`src/rtl/rgb_fade_ctrl.sv`:
```
// -----------------------------------------------------------------------------
// rgb_fade_ctrl
//   Sits between the encoder value outputs (targets) and the PWM level inputs
//   (levels) of the RGB mixer.
//   - Bypass (fade_en=0): each target is registered straight onto its level.
//   - Fade   (fade_en=1): a tick-paced FSM takes a snapshot of all three
//     targets and walks every level one LSB per tick towards it. It then
//     raises a one-cycle done pulse.
//
// Parameters
//   WIDTH     bit width of targets and levels
//   TICK_DIV  clocks per ramp step (>= 2)
//
// Ports
//   clk        in   system clock, all state on rising edge
//   reset_n    in   asynchronous active-low reset
//   fade_en    in   1 = fade mode, 0 = bypass mode
//   hold       in   1 = stall the tick counter (freezes ramp progress)
//   target0-2  in   requested levels, channels 0..2
//   level0-2   out  registered levels to pwm0..2
//   busy       out  high while ramping
//   done       out  one-cycle pulse when a ramp completes
// -----------------------------------------------------------------------------
module rgb_fade_ctrl #(
  parameter int WIDTH    = 8,
  parameter int TICK_DIV = 1024
) (
  input  logic             clk,
  input  logic             reset_n,
  input  logic             fade_en,
  input  logic             hold,
  input  logic [WIDTH-1:0] target0,
  input  logic [WIDTH-1:0] target1,
  input  logic [WIDTH-1:0] target2,
  output logic [WIDTH-1:0] level0,
  output logic [WIDTH-1:0] level1,
  output logic [WIDTH-1:0] level2,
  output logic             busy,
  output logic             done
);

  localparam int              CNT_W     = $clog2(TICK_DIV);
  localparam logic [CNT_W-1:0] CNT_LAST = CNT_W'(TICK_DIV - 1);

  typedef enum logic [1:0] {
    ST_IDLE = 2'd0,
    ST_RAMP = 2'd1,
    ST_DONE = 2'd2
  } state_t;

  state_t           state_reg;
  logic [CNT_W-1:0] cnt_reg;
  logic [WIDTH-1:0] level_reg [3];
  logic [WIDTH-1:0] tgt_reg   [3];

  logic [WIDTH-1:0] target_arr [3];
  logic [WIDTH-1:0] step_next  [3];
  logic [2:0]       live_diff;    // level differs from live target
  logic [2:0]       step_diff;    // stepped level still differs from snapshot
  logic             tick;

  assign target_arr[0] = target0;
  assign target_arr[1] = target1;
  assign target_arr[2] = target2;

  // Per-channel one-LSB step towards the snapshot. The comparison guards
  // both ends, so 0 and the full-scale value are reached without wrapping.
  generate
    for (genvar gi = 0; gi < 3; gi++) begin : g_chan
      assign step_next[gi] = (level_reg[gi] < tgt_reg[gi]) ? level_reg[gi] + WIDTH'(1) :
                             (level_reg[gi] > tgt_reg[gi]) ? level_reg[gi] - WIDTH'(1) :
                                                             level_reg[gi];
      assign live_diff[gi] = (level_reg[gi] != target_arr[gi]);
      assign step_diff[gi] = (step_next[gi] != tgt_reg[gi]);
    end
  endgenerate

  // A stalled counter sitting on its last value must not fire a step.
  assign tick = (cnt_reg == CNT_LAST) && !hold;

  always_ff @(posedge clk or negedge reset_n) begin
    if (!reset_n) begin
      state_reg <= ST_IDLE;
      cnt_reg   <= '0;
      for (int i = 0; i < 3; i++) begin
        level_reg[i] <= '0;
        tgt_reg[i]   <= '0;
      end
    end else begin
      case (state_reg)
        ST_IDLE: begin
          if (!fade_en) begin
            for (int i = 0; i < 3; i++) level_reg[i] <= target_arr[i];
          end else if (|live_diff) begin
            // Snapshot all channels; levels stay put on the entry edge.
            for (int i = 0; i < 3; i++) tgt_reg[i] <= target_arr[i];
            cnt_reg   <= '0;
            state_reg <= ST_RAMP;
          end
        end

        ST_RAMP: begin
          if (!fade_en) begin
            // Abort: jump to the live targets. This takes priority over a
            // tick landing on the same edge, and produces no done pulse.
            for (int i = 0; i < 3; i++) level_reg[i] <= target_arr[i];
            cnt_reg   <= '0;
            state_reg <= ST_IDLE;
          end else if (tick) begin
            cnt_reg <= '0;
            for (int i = 0; i < 3; i++) level_reg[i] <= step_next[i];
            if (!(|step_diff)) state_reg <= ST_DONE;
          end else if (!hold) begin
            cnt_reg <= cnt_reg + CNT_W'(1);
          end
        end

        ST_DONE: begin
          state_reg <= ST_IDLE;
        end

        default: begin
          state_reg <= ST_IDLE;
        end
      endcase
    end
  end

  assign level0 = level_reg[0];
  assign level1 = level_reg[1];
  assign level2 = level_reg[2];
  assign busy   = (state_reg == ST_RAMP);
  assign done   = (state_reg == ST_DONE);

endmodule
```
`config.mk`:
```
export PLATFORM = asap7
export DESIGN_NAME = rgb_fade_ctrl
export DESIGN_NICKNAME = d
export VERILOG_FILES = /design/src/rtl/rgb_fade_ctrl.sv
export SDC_FILE = /design/constraint.sdc
export NUM_CORES = 1
export LEC_CHECK = 0
export BUFFER_PORTS_ARGS = -buffer_cell BUFx2_ASAP7_75t_R
export CAP_MARGIN = 10
export CORE_MARGIN = 3
export CORE_UTILIZATION = 45
export CORNER = TC
export DETAILED_ROUTE_END_ITERATION = 8
export PLACE_DENSITY = 0.65
export SLEW_MARGIN = 20
export SYNTH_ARGS = -nofsm -noshare
export SYNTH_HDL_FRONTEND = slang
export SYNTH_SLANG_ARGS = --single-unit
export TNS_END_PERCENT = 5
```
`constraint.sdc`:
```
# times in ps, capacitances in fF
create_clock -name clk -period 567 [get_ports clk]
set_input_delay 56.7 -clock clk [delete_from_list [all_inputs] [get_ports clk]]
set_output_delay 56.7 -clock clk [all_outputs]
set_load 1 [all_outputs]
```
`asap7_excerpts/config.mk`:
```
# Excerpt of asap7/config.mk
# The design's config.mk overrides what is set with ?=.
export DONT_USE_CELLS          = *x1p*_ASAP7* *xp*_ASAP7*
export DONT_USE_CELLS          += SDF* ICG*
export MIN_ROUTING_LAYER       ?= M2
export MIN_CLK_ROUTING_LAYER   ?= M4
export MAX_ROUTING_LAYER       ?= M7
```
`asap7_excerpts/tech.lef`:
```
# Excerpt of asap7/lef/asap7_tech_1x_201209.lef
LAYER M1
  TYPE ROUTING ;
  DIRECTION VERTICAL ;
  PITCH 0.036 ;
  WIDTH 0.018 ;
END M1
LAYER M2
  TYPE ROUTING ;
  DIRECTION HORIZONTAL ;
  WIDTH 0.018 ;
  PITCH 0.045 0.036 ;
END M2
LAYER M3
  TYPE ROUTING ;
  DIRECTION VERTICAL ;
  PITCH 0.036 ;
  WIDTH 0.018 ;
END M3
LAYER M4
  TYPE ROUTING ;
  DIRECTION HORIZONTAL ;
  PITCH 0.048 ;
  WIDTH 0.024 ;
END M4
LAYER M5
  TYPE ROUTING ;
  DIRECTION VERTICAL ;
  PITCH 0.048 ;
  WIDTH 0.024 ;
END M5
LAYER M6
  TYPE ROUTING ;
  DIRECTION HORIZONTAL ;
  PITCH 0.064 ;
  WIDTH 0.032 ;
END M6
LAYER M7
  TYPE ROUTING ;
  DIRECTION VERTICAL ;
  PITCH 0.064 ;
  WIDTH 0.032 ;
  TYPE ROUTING ;
  DIRECTION VERTICAL ;
END M7
# Excerpt of asap7/lef/asap7sc7p5t_28_R_1x_220121a.lef
SITE asap7sc7p5t
  CLASS CORE ;
  SIZE 0.054 BY 0.270 ;
END asap7sc7p5t
```
`asap7_excerpts/setRC.tcl`:
```
# Excerpt of asap7/setRC.tcl
# Resistance in kohm and capacitance in fF, per um of wire. Final timing uses extracted values instead.
set_layer_rc -layer M2 -resistance 4.62311E-02 -capacitance 1.84542E-01
set_layer_rc -layer M3 -resistance 3.63251E-02 -capacitance 1.53955E-01
set_layer_rc -layer M4 -resistance 2.03083E-02 -capacitance 1.89434E-01
set_layer_rc -layer M5 -resistance 1.93005E-02 -capacitance 1.71593E-01
set_layer_rc -layer M6 -resistance 1.18619E-02 -capacitance 1.76146E-01
set_layer_rc -layer M7 -resistance 1.25311E-02 -capacitance 1.47030E-01
set_wire_rc -signal -resistance 3.23151E-02 -capacitance 1.73323E-01
set_wire_rc -clock -resistance 5.13971E-02 -capacitance 1.44549E-01
```
`asap7_excerpts/cells.lib`:
```
/* An excerpt, not the whole library; the values are those that the flow read. It holds, for a
   selection of cell families, the type with the most instances after synthesis (run 1). Some cells
   of the worst setup path after synthesis (run 1) are included. Delay tables are given for some
   arcs of that path, cut to the rows and columns near its slews and loads. The other tables are
   samples, cut to their first index points. Units and nominal conditions, the same in each file,
   are given once. Other cells, attributes and tables are omitted. */
/* asap7/lib/NLDM/asap7sc7p5t_AO_RVT_TT_nldm_211120.lib.gz */
library (asap7sc7p5t_AO_RVT_TT_nldm_211120) {
  delay_model : table_lookup;
  capacitive_load_unit (1,ff);
  leakage_power_unit : "1pW";
  time_unit : "1ps";
  voltage_unit : "1V";
  nom_temperature : 25;
  nom_voltage : 0.7;
  operating_conditions (PVT_0P7V_25C) {
    process : 1;
    temperature : 25;
    voltage : 0.7;
  }
  cell (AO21x1_ASAP7_75t_R) {
    area : 0.08748;
    leakage_power () {
      value : 121.333;
    }
    pin (Y) {
      direction : output;
      function : "(A1 * A2) + (B)";
      max_capacitance : 46.08;
    }
    pin (A1) {
      direction : input;
      capacitance : 0.556025;
    }
    pin (A2) {
      direction : input;
      capacitance : 0.57002;
    }
    pin (B) {
      direction : input;
      capacitance : 0.570737;
    }
  }
}
/* asap7/lib/NLDM/asap7sc7p5t_OA_RVT_TT_nldm_211120.lib.gz */
library (asap7sc7p5t_OA_RVT_TT_nldm_211120) {
  lu_table_template (delay_template_7x7_x1) {
    variable_1 : input_net_transition;
    variable_2 : total_output_net_capacitance;
  }
  cell (OA21x2_ASAP7_75t_R) {
    area : 0.10206;
    pin (Y) {
      direction : output;
      function : "(A1 * B) + (A2 * B)";
      max_capacitance : 92.16;
      timing () {
        related_pin : "A2";
        timing_sense : positive_unate;
        timing_type : combinational;
        cell_fall (delay_template_7x7_x1) {
          index_1 ("5, 10, 20");
          index_2 ("1.44, 2.88");
          values ( \
            "23.7496, 27.2029", \
            "25.1128, 28.5773", \
            "28.2634, 31.7266" \
          );
        }
      }
    }
    pin (A1) {
      direction : input;
      capacitance : 0.554684;
    }
    pin (A2) {
      direction : input;
      capacitance : 0.584891;
    }
    pin (B) {
      direction : input;
      capacitance : 0.572654;
    }
  }
}
/* asap7/lib/NLDM/asap7sc7p5t_SEQ_RVT_TT_nldm_220123.lib */
library (asap7sc7p5t_SEQ_RVT_TT_nldm_220123) {
  lu_table_template (delay_template_7x7) {
    variable_1 : input_net_transition;
    variable_2 : total_output_net_capacitance;
  }
  power_lut_template (passive_power_template_7x1) {
    variable_1 : input_transition_time;
  }
  cell (DFFASRHQNx1_ASAP7_75t_R) {
    area : 0.37908;
    leakage_power () {
      value : 288.555;
    }
    pin (QN) {
      direction : output;
      function : "IQN";
      max_capacitance : 46.08;
      timing () {
        related_pin : "CLK";
        timing_sense : non_unate;
        timing_type : rising_edge;
        cell_fall (delay_template_7x7) {
          index_1 ("5, 10, 20");
          index_2 ("2.88, 5.76, 11.52");
          values ( \
            "67.2161, 80.6453, 102.26", \
            "68.9454, 82.3745, 103.994", \
            "72.3062, 85.7377, 107.359" \
          );
        }
      }
    }
    pin (CLK) {
      direction : input;
      capacitance : 0.462899;
      internal_power () {
        when : "(!D * !RESETN * !SETN * !QN)";
        rise_power (passive_power_template_7x1) {
          index_1 ("5, 10");
          values ( \
            "0.267014, 0.264108" \
          );
        }
      }
    }
    pin (D) {
      direction : input;
      capacitance : 0.561679;
    }
    pin (RESETN) {
      direction : input;
      capacitance : 0.73979;
    }
    pin (SETN) {
      direction : input;
      capacitance : 1.07945;
    }
    ff (IQN,IQNN) {
      clear : "!SETN";
      clocked_on : "CLK";
      next_state : "!D";
      preset : "!RESETN";
    }
  }
}
/* asap7/lib/NLDM/asap7sc7p5t_SIMPLE_RVT_TT_nldm_211120.lib.gz */
library (asap7sc7p5t_SIMPLE_RVT_TT_nldm_211120) {
  lu_table_template (delay_template_7x7_x1) {
    variable_1 : input_net_transition;
    variable_2 : total_output_net_capacitance;
  }
  cell (AND4x1_ASAP7_75t_R) {
    area : 0.10206;
    pin (Y) {
      direction : output;
      function : "(A * B * C * D)";
      max_capacitance : 46.08;
      timing () {
        related_pin : "A";
        timing_sense : positive_unate;
        timing_type : combinational;
        cell_rise (delay_template_7x7_x1) {
          index_1 ("10, 20");
          index_2 ("1.44, 2.88, 5.76");
          values ( \
            "31.7214, 38.6715, 50.9295", \
            "34.3027, 41.2806, 53.5437" \
          );
        }
      }
    }
    pin (A) {
      direction : input;
      capacitance : 0.59462;
    }
    pin (B) {
      direction : input;
      capacitance : 0.552521;
    }
    pin (C) {
      direction : input;
      capacitance : 0.549304;
    }
    pin (D) {
      direction : input;
      capacitance : 0.567779;
    }
  }
  cell (OR4x1_ASAP7_75t_R) {
    area : 0.10206;
    pin (Y) {
      direction : output;
      function : "(A) + (B) + (C) + (D)";
      max_capacitance : 46.08;
      timing () {
        related_pin : "D";
        timing_sense : positive_unate;
        timing_type : combinational;
        cell_fall (delay_template_7x7_x1) {
          index_1 ("20, 40, 80, 160");
          index_2 ("2.88, 5.76, 11.52");
          values ( \
            "50.2253, 61.2706, 80.98", \
            "53.5922, 64.6341, 84.3385", \
            "58.8766, 70.0989, 89.9795", \
            "66.3184, 77.8726, 98.0583" \
          );
        }
      }
    }
    pin (A) {
      direction : input;
      capacitance : 0.596175;
    }
    pin (B) {
      direction : input;
      capacitance : 0.551855;
    }
    pin (C) {
      direction : input;
      capacitance : 0.547777;
    }
    pin (D) {
      direction : input;
      capacitance : 0.567232;
    }
  }
  cell (XNOR2x2_ASAP7_75t_R) {
    area : 0.16038;
    leakage_power () {
      value : 236.537;
    }
    pin (Y) {
      direction : output;
      function : "(A * B) + (!A * !B)";
      max_capacitance : 92.16;
    }
    pin (A) {
      direction : input;
      capacitance : 0.972655;
    }
    pin (B) {
      direction : input;
      capacitance : 0.940348;
    }
  }
}
```
---- Cells and area after synthesis (run 1), for the excerpt's cell types ----
instances and area
  library cell                   count  total area (um^2)
  AO21x1                         67     5.861
  DFFASRHQNx1                    60     22.745
  XNOR2x2                        49     7.859
  OA21x2                         20     2.041
  OR4x1                          9      0.919
  AND4x1                         6      0.612
  types not in the excerpt (36)  371    36.756
  all cells                      582    76.793

---- Slew, load and delay along the worst setup path after synthesis (run 1) ----
Ideal clock, no wire load.
start of the path
  kind .................................... flip-flop to flip-flop
  clock arrival at the launching flip-flop .. 0.0 ps
arcs
  library cell  pins       edge in and out  input slew (ps)  load capacitance (fF)  arc delay (ps)
  DFFASRHQNx1   CLK to QN  rise to fall     0.0              4.79                   74.4
  OR4x1         D to Y     fall to fall     50.3             3.31                   56.6
  OR4x1         D to Y     fall to fall     31.8             3.93                   56.2
  OR3x1         C to Y     fall to fall     35.6             1.53                   38.1
  OR2x2         B to Y     fall to fall     18.2             1.11                   26.0
  OA21x2        A2 to Y    fall to fall     10.6             2.22                   27.2
  OR5x1         A to Y     fall to fall     14.0             1.25                   41.8
  OAI21x1       B to Y     fall to rise     20.2             0.47                   9.3
  AND5x1        B to Y     rise to rise     14.6             0.59                   38.2
  AND4x1        A to Y     rise to rise     15.7             1.53                   33.6
  AND3x2        B to Y     rise to rise     21.6             0.56                   29.2
end of the path
  data arrival time ....................... 430.5 ps
  required time ........................... 546.9 ps
  setup slack ............................. 116.4 ps

==> flow_summary.ini, run 1 <==
[sta]
rsz0062_at_grt = no
hold_viol = 0
setup_viol = 0
fmax_ghz = 2.071
skew_ps = 4.759
min_period_ps = 482.9
fin_crit_sh = 0.8517
finalMaxSlewViolations = 0
relSlewSlack = 0.2799
tns_ps = 0
worst_pin_slew_ps = 230.4
setup_ws_ps = 84.11

[yosys]
ys_ff_latch = 60
yosysWarningCount = 1
synth_cell_type_count = 42
synth_simple_gate_area_share = 0.2303
syn_avg_cell_area_um2 = 0.1319
syn_area_um2 = 76.79
synth_top_cell_area_share = 0.2962
ys_seq_area_frac = 0.2962
synth_top_cell_by_area = DFFASRHQNx1
netlist_top_cells_area = DFFASRHQNx1, XNOR2x2, AO21x1
syn_inst = 582
synth_compound_area_frac = 0.2871
synth_comb_area_leader = compound AO/OA/AOI/OAI gates
synth_xor_area_frac = 0.1170
synthAdderAreaFrac = 0.001709

[place]
portBuffers = 53
gp_congestion = 0.5621
place_hpwl_mm = 1.417
dp_slack_ps = 90.18

[cts]
clock_latency_ps = 64
cts_root_buf = BUFx4
cts.sinks = 60
cts_setup_buffers = 0
hold_buffers = 0
numCtsBuffers = 9
cts.path.max_buffers = 2
cts-htree-levels = 3
ctsResizeCount = 0
cts_tree = built
clkTransAtPathRegs_ps = 22

[run_status]
outcome = complete, no violations

[global_route]
grt_overflow = 0
grtUsageTotal = 0.06120
grt_pass1_vias = 5348
grt_max_degree = 61
grt_pass1_wl_mm = 2.866

[min_path]
worstHoldEndpoint = tgt_reg[6]
min_path_cells = 2
hp-class = in -> reg
min_from = target2[6]

[finish]
antenna_cells = 0
nFillCells = 907
seqCellArea_um2 = 22.74
final_common_cell = AO21x1
drive_above_1_share = 0.3304
layout_common_cells = AO21x1, DFFASRHQNx1, TIEHIx1
final_nets = 699
synthToLayoutAreaGrowth_pct = 10.63
multiInputGateArea_um2 = 48.84
largest_reg_flops = 24

[critical_path]
r2r_end = state_reg[1]
crit_chain = INVx1 -> AO211x2 -> AO32x2 -> AO211x2 -> AO22x1 -> OA211x2 -> AND3x1 -> AND5x1 -> AND4x1 -> AND3x2
startpoint = level0[1]
path_buf_inv = 1
critPathRequiredTime_ps = 614
path_class = reg -> reg
start_kind = flop
crit_fanout = 14
cp.arrival_ps = 530
ff2ff_path_depth = 10
max_stage_delay_ps = 100
cpMostUsedCell = AO211x2
slowest_stage = DFFASRHQNx1
r2r-start = level0[1]
end_kind = flop
worst-path-stages = 10
r2r_setup_slack_ps = 84
crit_family = compound AO/OA/AOI/OAI gates

[drt]
routed_wl_mm = 1.860
m2_length_um = 711
vias = 5860
drc = 0
m4_wirelength_um = 188
viasPerCell = 7.620
drtIter0Drc = 125
route.m3.wl_um = 895
antenna_left = 0
dr.pass1.iters = 4
wl_per_cell_um = 2.419

[floorplan]
num_io_pins = 54
core-area_um2 = 165.1
start_util = 0.4650
rows = 47
dieArea_um2 = 363.4
die_h_um = 19.06
die_w_um = 19.06

[power_and_ir_drop]
ir_drop_mv = 1.666
power.total_uw = 677.4
p_leak_nw = 55.73
powerDensity_nw_per_um2 = 7973

[run]
timing.max_cap.violations = 0
[cell families after synthesis]
| logic type | Yosys count |
|---|---|
| other | 1 |
| and+or+nand+nor | 189 |
| AOI/OAI and AO/OA | 193 |
| adders and majority gates | 1 |
| xor gates and xnor gates | 56 |
| buffers and inverters | 82 |
| DFF | 60 |
[metrics by stage]
stage / cells / util / hold WS, ps / instance area (µm²)
2_1_floorplan: 641 / - / 35.54 / 79.37
3_3_place_gp: 754 / 0.5045 / 64.22 / 83.32
3_5_place_dp: 754 / 0.5045 / 65.66 / 83.32
4_1_cts: 769 / 0.5144 / 13.51 / 84.96
5_1_grt: 769 / 0.5144 / 11.14 / 84.96
6_report: 769 / 0.5144 / 15.78 / 84.96
[worst reg2reg max path: stages, from the launching register on]
cell and delay, ps:
DFFASRHQNx1 100, INVx1 37, AO211x2 37, AO32x2 34
AO211x2 57, AO22x1 44, OA211x2 31, AND3x1 24
AND5x1 40, AND4x1 35, AND3x2 30
[power by group]
group | internal, mW | switching [mW] | total, mW
logic | 0.197 | 0.183 | 0.380
clock network | 0.0471 | 0.0485 | 0.0956
registers | 0.144 | 0.0574 | 0.202
[worst max-delay path by stage]
stage	endpoint	slack, ps
CTS	state_reg[1]	88
floorplan	state_reg[1]	116
global route	state_reg[1]	75
detailed placement	state_reg[1]	90
finish	state_reg[1]	84
global placement	state_reg[1]	96
[cell type report]
type	count	area share
Tap cell	94	0.03226
Clock buffer	12	0.01648
Multi-Input combinational cell	439	0.5749
Timing Repair Buffer	60	0.05337
Clock inverter	3	0.002746
Tie cell	60	0.03089
Inverter	41	0.02162
Sequential cell	60	0.2677
[Yosys cell counts, drive strengths merged]
library cell  count
OA22              2
AO211             5
AND5              4
NOR3              4
OA31              1
AND4              7
INV              41
NAND2            23
AOI21            13
MAJ               1
XOR2              7
OAI22             5
AO32              3
OA21             20
AO22             26
AOI22             7
NOR2             34
TIEHI             1
DFFASRHQN        60
OAI21            24
OR2              16
NAND3             3
AOI211            3
OR5               7
BUF              41
AO21             67
XNOR2            49
OR3              26
OR4               9
AO221             2
AND2             25
OA211            14
AND3             31
AO222             1
[routing by layer]
metal	track usage	up-vias
M1	-	2182
M2	0.1388	3278
M3	0.1184	349
M7	0	-
M5	0.01828	2
M6	0	0
M4	0.02160	49
Power figures use the tool's default switching activity.
==> run 2: changes to the inputs <==
REMOVE_ABC_BUFFERS = 1   (was not set)
==> run 2 against run 1 <==
Design area is 0.81% higher. Fmax is 0.36% lower. Setup slack worse by 1.7 ps. Clock skew is 0.88 ps lower. Critical path depth stayed put.
==> flow_summary.ini, run 2 (synthesized netlist as in run 1, its figures left out) <==
[run_status]
outcome = complete, no violations

[critical_path]
crit_chain = XOR2x2 -> OR2x2 -> OR5x1 -> AND3x1 -> AND4x2 -> OR5x1 -> OAI21x1 -> AND5x1 -> AND4x1 -> AND3x2
cp.arrival_ps = 531
slowest_stage = DFFASRHQNx1
max_stage_delay_ps = 89
cpMostUsedCell = OR5x1
ff2ff_path_depth = 10
end_kind = flop
r2r_setup_slack_ps = 82
r2r-start = level0[6]
r2r_end = state_reg[1]
path_class = reg -> reg
crit_fanout = 7
start_kind = flop
critPathRequiredTime_ps = 614

[cts]
cts.path.max_buffers = 2
cts_root_buf = BUFx4
cts_setup_buffers = 0
cts-htree-levels = 3
hold_buffers = 0
clock_latency_ps = 64
ctsResizeCount = 0
numCtsBuffers = 9
clkTransAtPathRegs_ps = 23
cts.sinks = 60
cts_tree = built

[power_and_ir_drop]
p_sw_uw = 293.6
p_int_uw = 394.6
pwr-share-clk = 0.152
ir_drop_mv = 1.859
powerDensity_nw_per_um2 = 8037
p_comb_frac = 0.554
pwr-share-seq = 0.294
p_leak_nw = 56.82
swShare = 0.4266

[sta]
rsz0062_at_grt = no
setup_viol = 0
finalMaxSlewViolations = 0
fin_crit_sh = 0.8547
min_period_ps = 484.6
relSlewSlack = 0.3428
fmax_ghz = 2.063
hold_viol = 0
worst_pin_slew_ps = 210.3
tns_ps = 0
skew_ps = 3.883

[finish]
antenna_cells = 0
layout_common_cells = AO21x1, DFFASRHQNx1, TIEHIx1
largest_reg_flops = 24
final_area_um2 = 85.64
synthToLayoutAreaGrowth_pct = 11.52
final_nets = 703
drive_above_1_share = 0.3353
final_util = 0.5186
nFillCells = 887
final_common_cell = AO21x1

[drt]
antenna_left = 0
drc = 0
dr.pass1.iters = 4
routed_wl_mm = 1.866
drtIter0Drc = 124
viasPerCell = 7.603
wl_per_cell_um = 2.411
vias = 5885

[floorplan]
start_util = 0.4650
die_w_um = 19.06
die_h_um = 19.06
rows = 47
dieArea_um2 = 363.4
core-area_um2 = 165.1
num_io_pins = 54

[place]
gp_congestion = 0.5745
place_hpwl_mm = 1.427
portBuffers = 53
dpl_cell_area_um2 = 83.79

[min_path]
min_path_cells = 2
hp-class = in -> reg
worstHoldEndpoint = tgt_reg[1]
min_from = target2[1]

[global_route]
grt_pass1_wl_mm = 2.851
grtUsageTotal = 0.06078
grt_max_degree = 61
grt_overflow = 0
grt_pass1_vias = 5306

[run]
timing.max_cap.violations = 0
run 2: worst max path at each step:
stage                         start           end  cells past startpoint
after floorplan           level2[2]    tgt_reg[0]                      9
after global placement    level0[6]  state_reg[1]                     10
after detailed placement  level0[6]  state_reg[1]                     10
after CTS                 level0[6]  state_reg[1]                     10
after global routing      level0[1]  state_reg[1]                     10
final                     level0[6]  state_reg[1]                     10
run 2: through the flow:
stage	power, mW	std cells	worst slack (ps)	hold WS, ps
floorplan	0.5122	600	37.75	35.54
global placement	0.5800	756	90.69	63.60
detailed placement	0.5838	758	90.11	66.55
CTS	0.6891	774	85.54	12.64
global route	0.7149	774	72.96	11.36
finish	0.6883	774	82.37	15.25
run 2: critical path, delay by kind of cell, from the launching register on:
kind,cells,cell delay (ps)
xor gates and xnor gates,1,50
DFF,1,89
and+or+nand+nor,8,316
AOI/OAI and AO/OA,1,11
run 2: cell type report:
cell class	instances	area [µm²]	area share
tap	94	2.741	0.03201
tie	60	2.624	0.03064
clock inverter	4	0.3499	0.004086
inverter	41	1.837	0.02145
multi-input combinational	439	48.84	0.5703
clock buffer	12	1.502	0.01753
timing repair buffer	64	5.001	0.05839
sequential	60	22.74	0.2656
run 2: power groups by stage:
stage               logic (mW)  clock network [mW]  registers, mW
floorplan                0.316                   0          0.196
finish                   0.381               0.105          0.202
detailed placement       0.379                   0          0.205
global placement         0.377                   0          0.203
global route             0.399               0.110          0.205
CTS                      0.381               0.106          0.202
run 2: per-layer routing:
metal,global-route usage,wire length (µm),vias up
M7,0,0,-
M3,0.1200,903,344
M4,0.01860,176,49
M1,-,-,2191
M5,0.01719,52,0
M2,0.1385,732,3301
M6,0,0,0
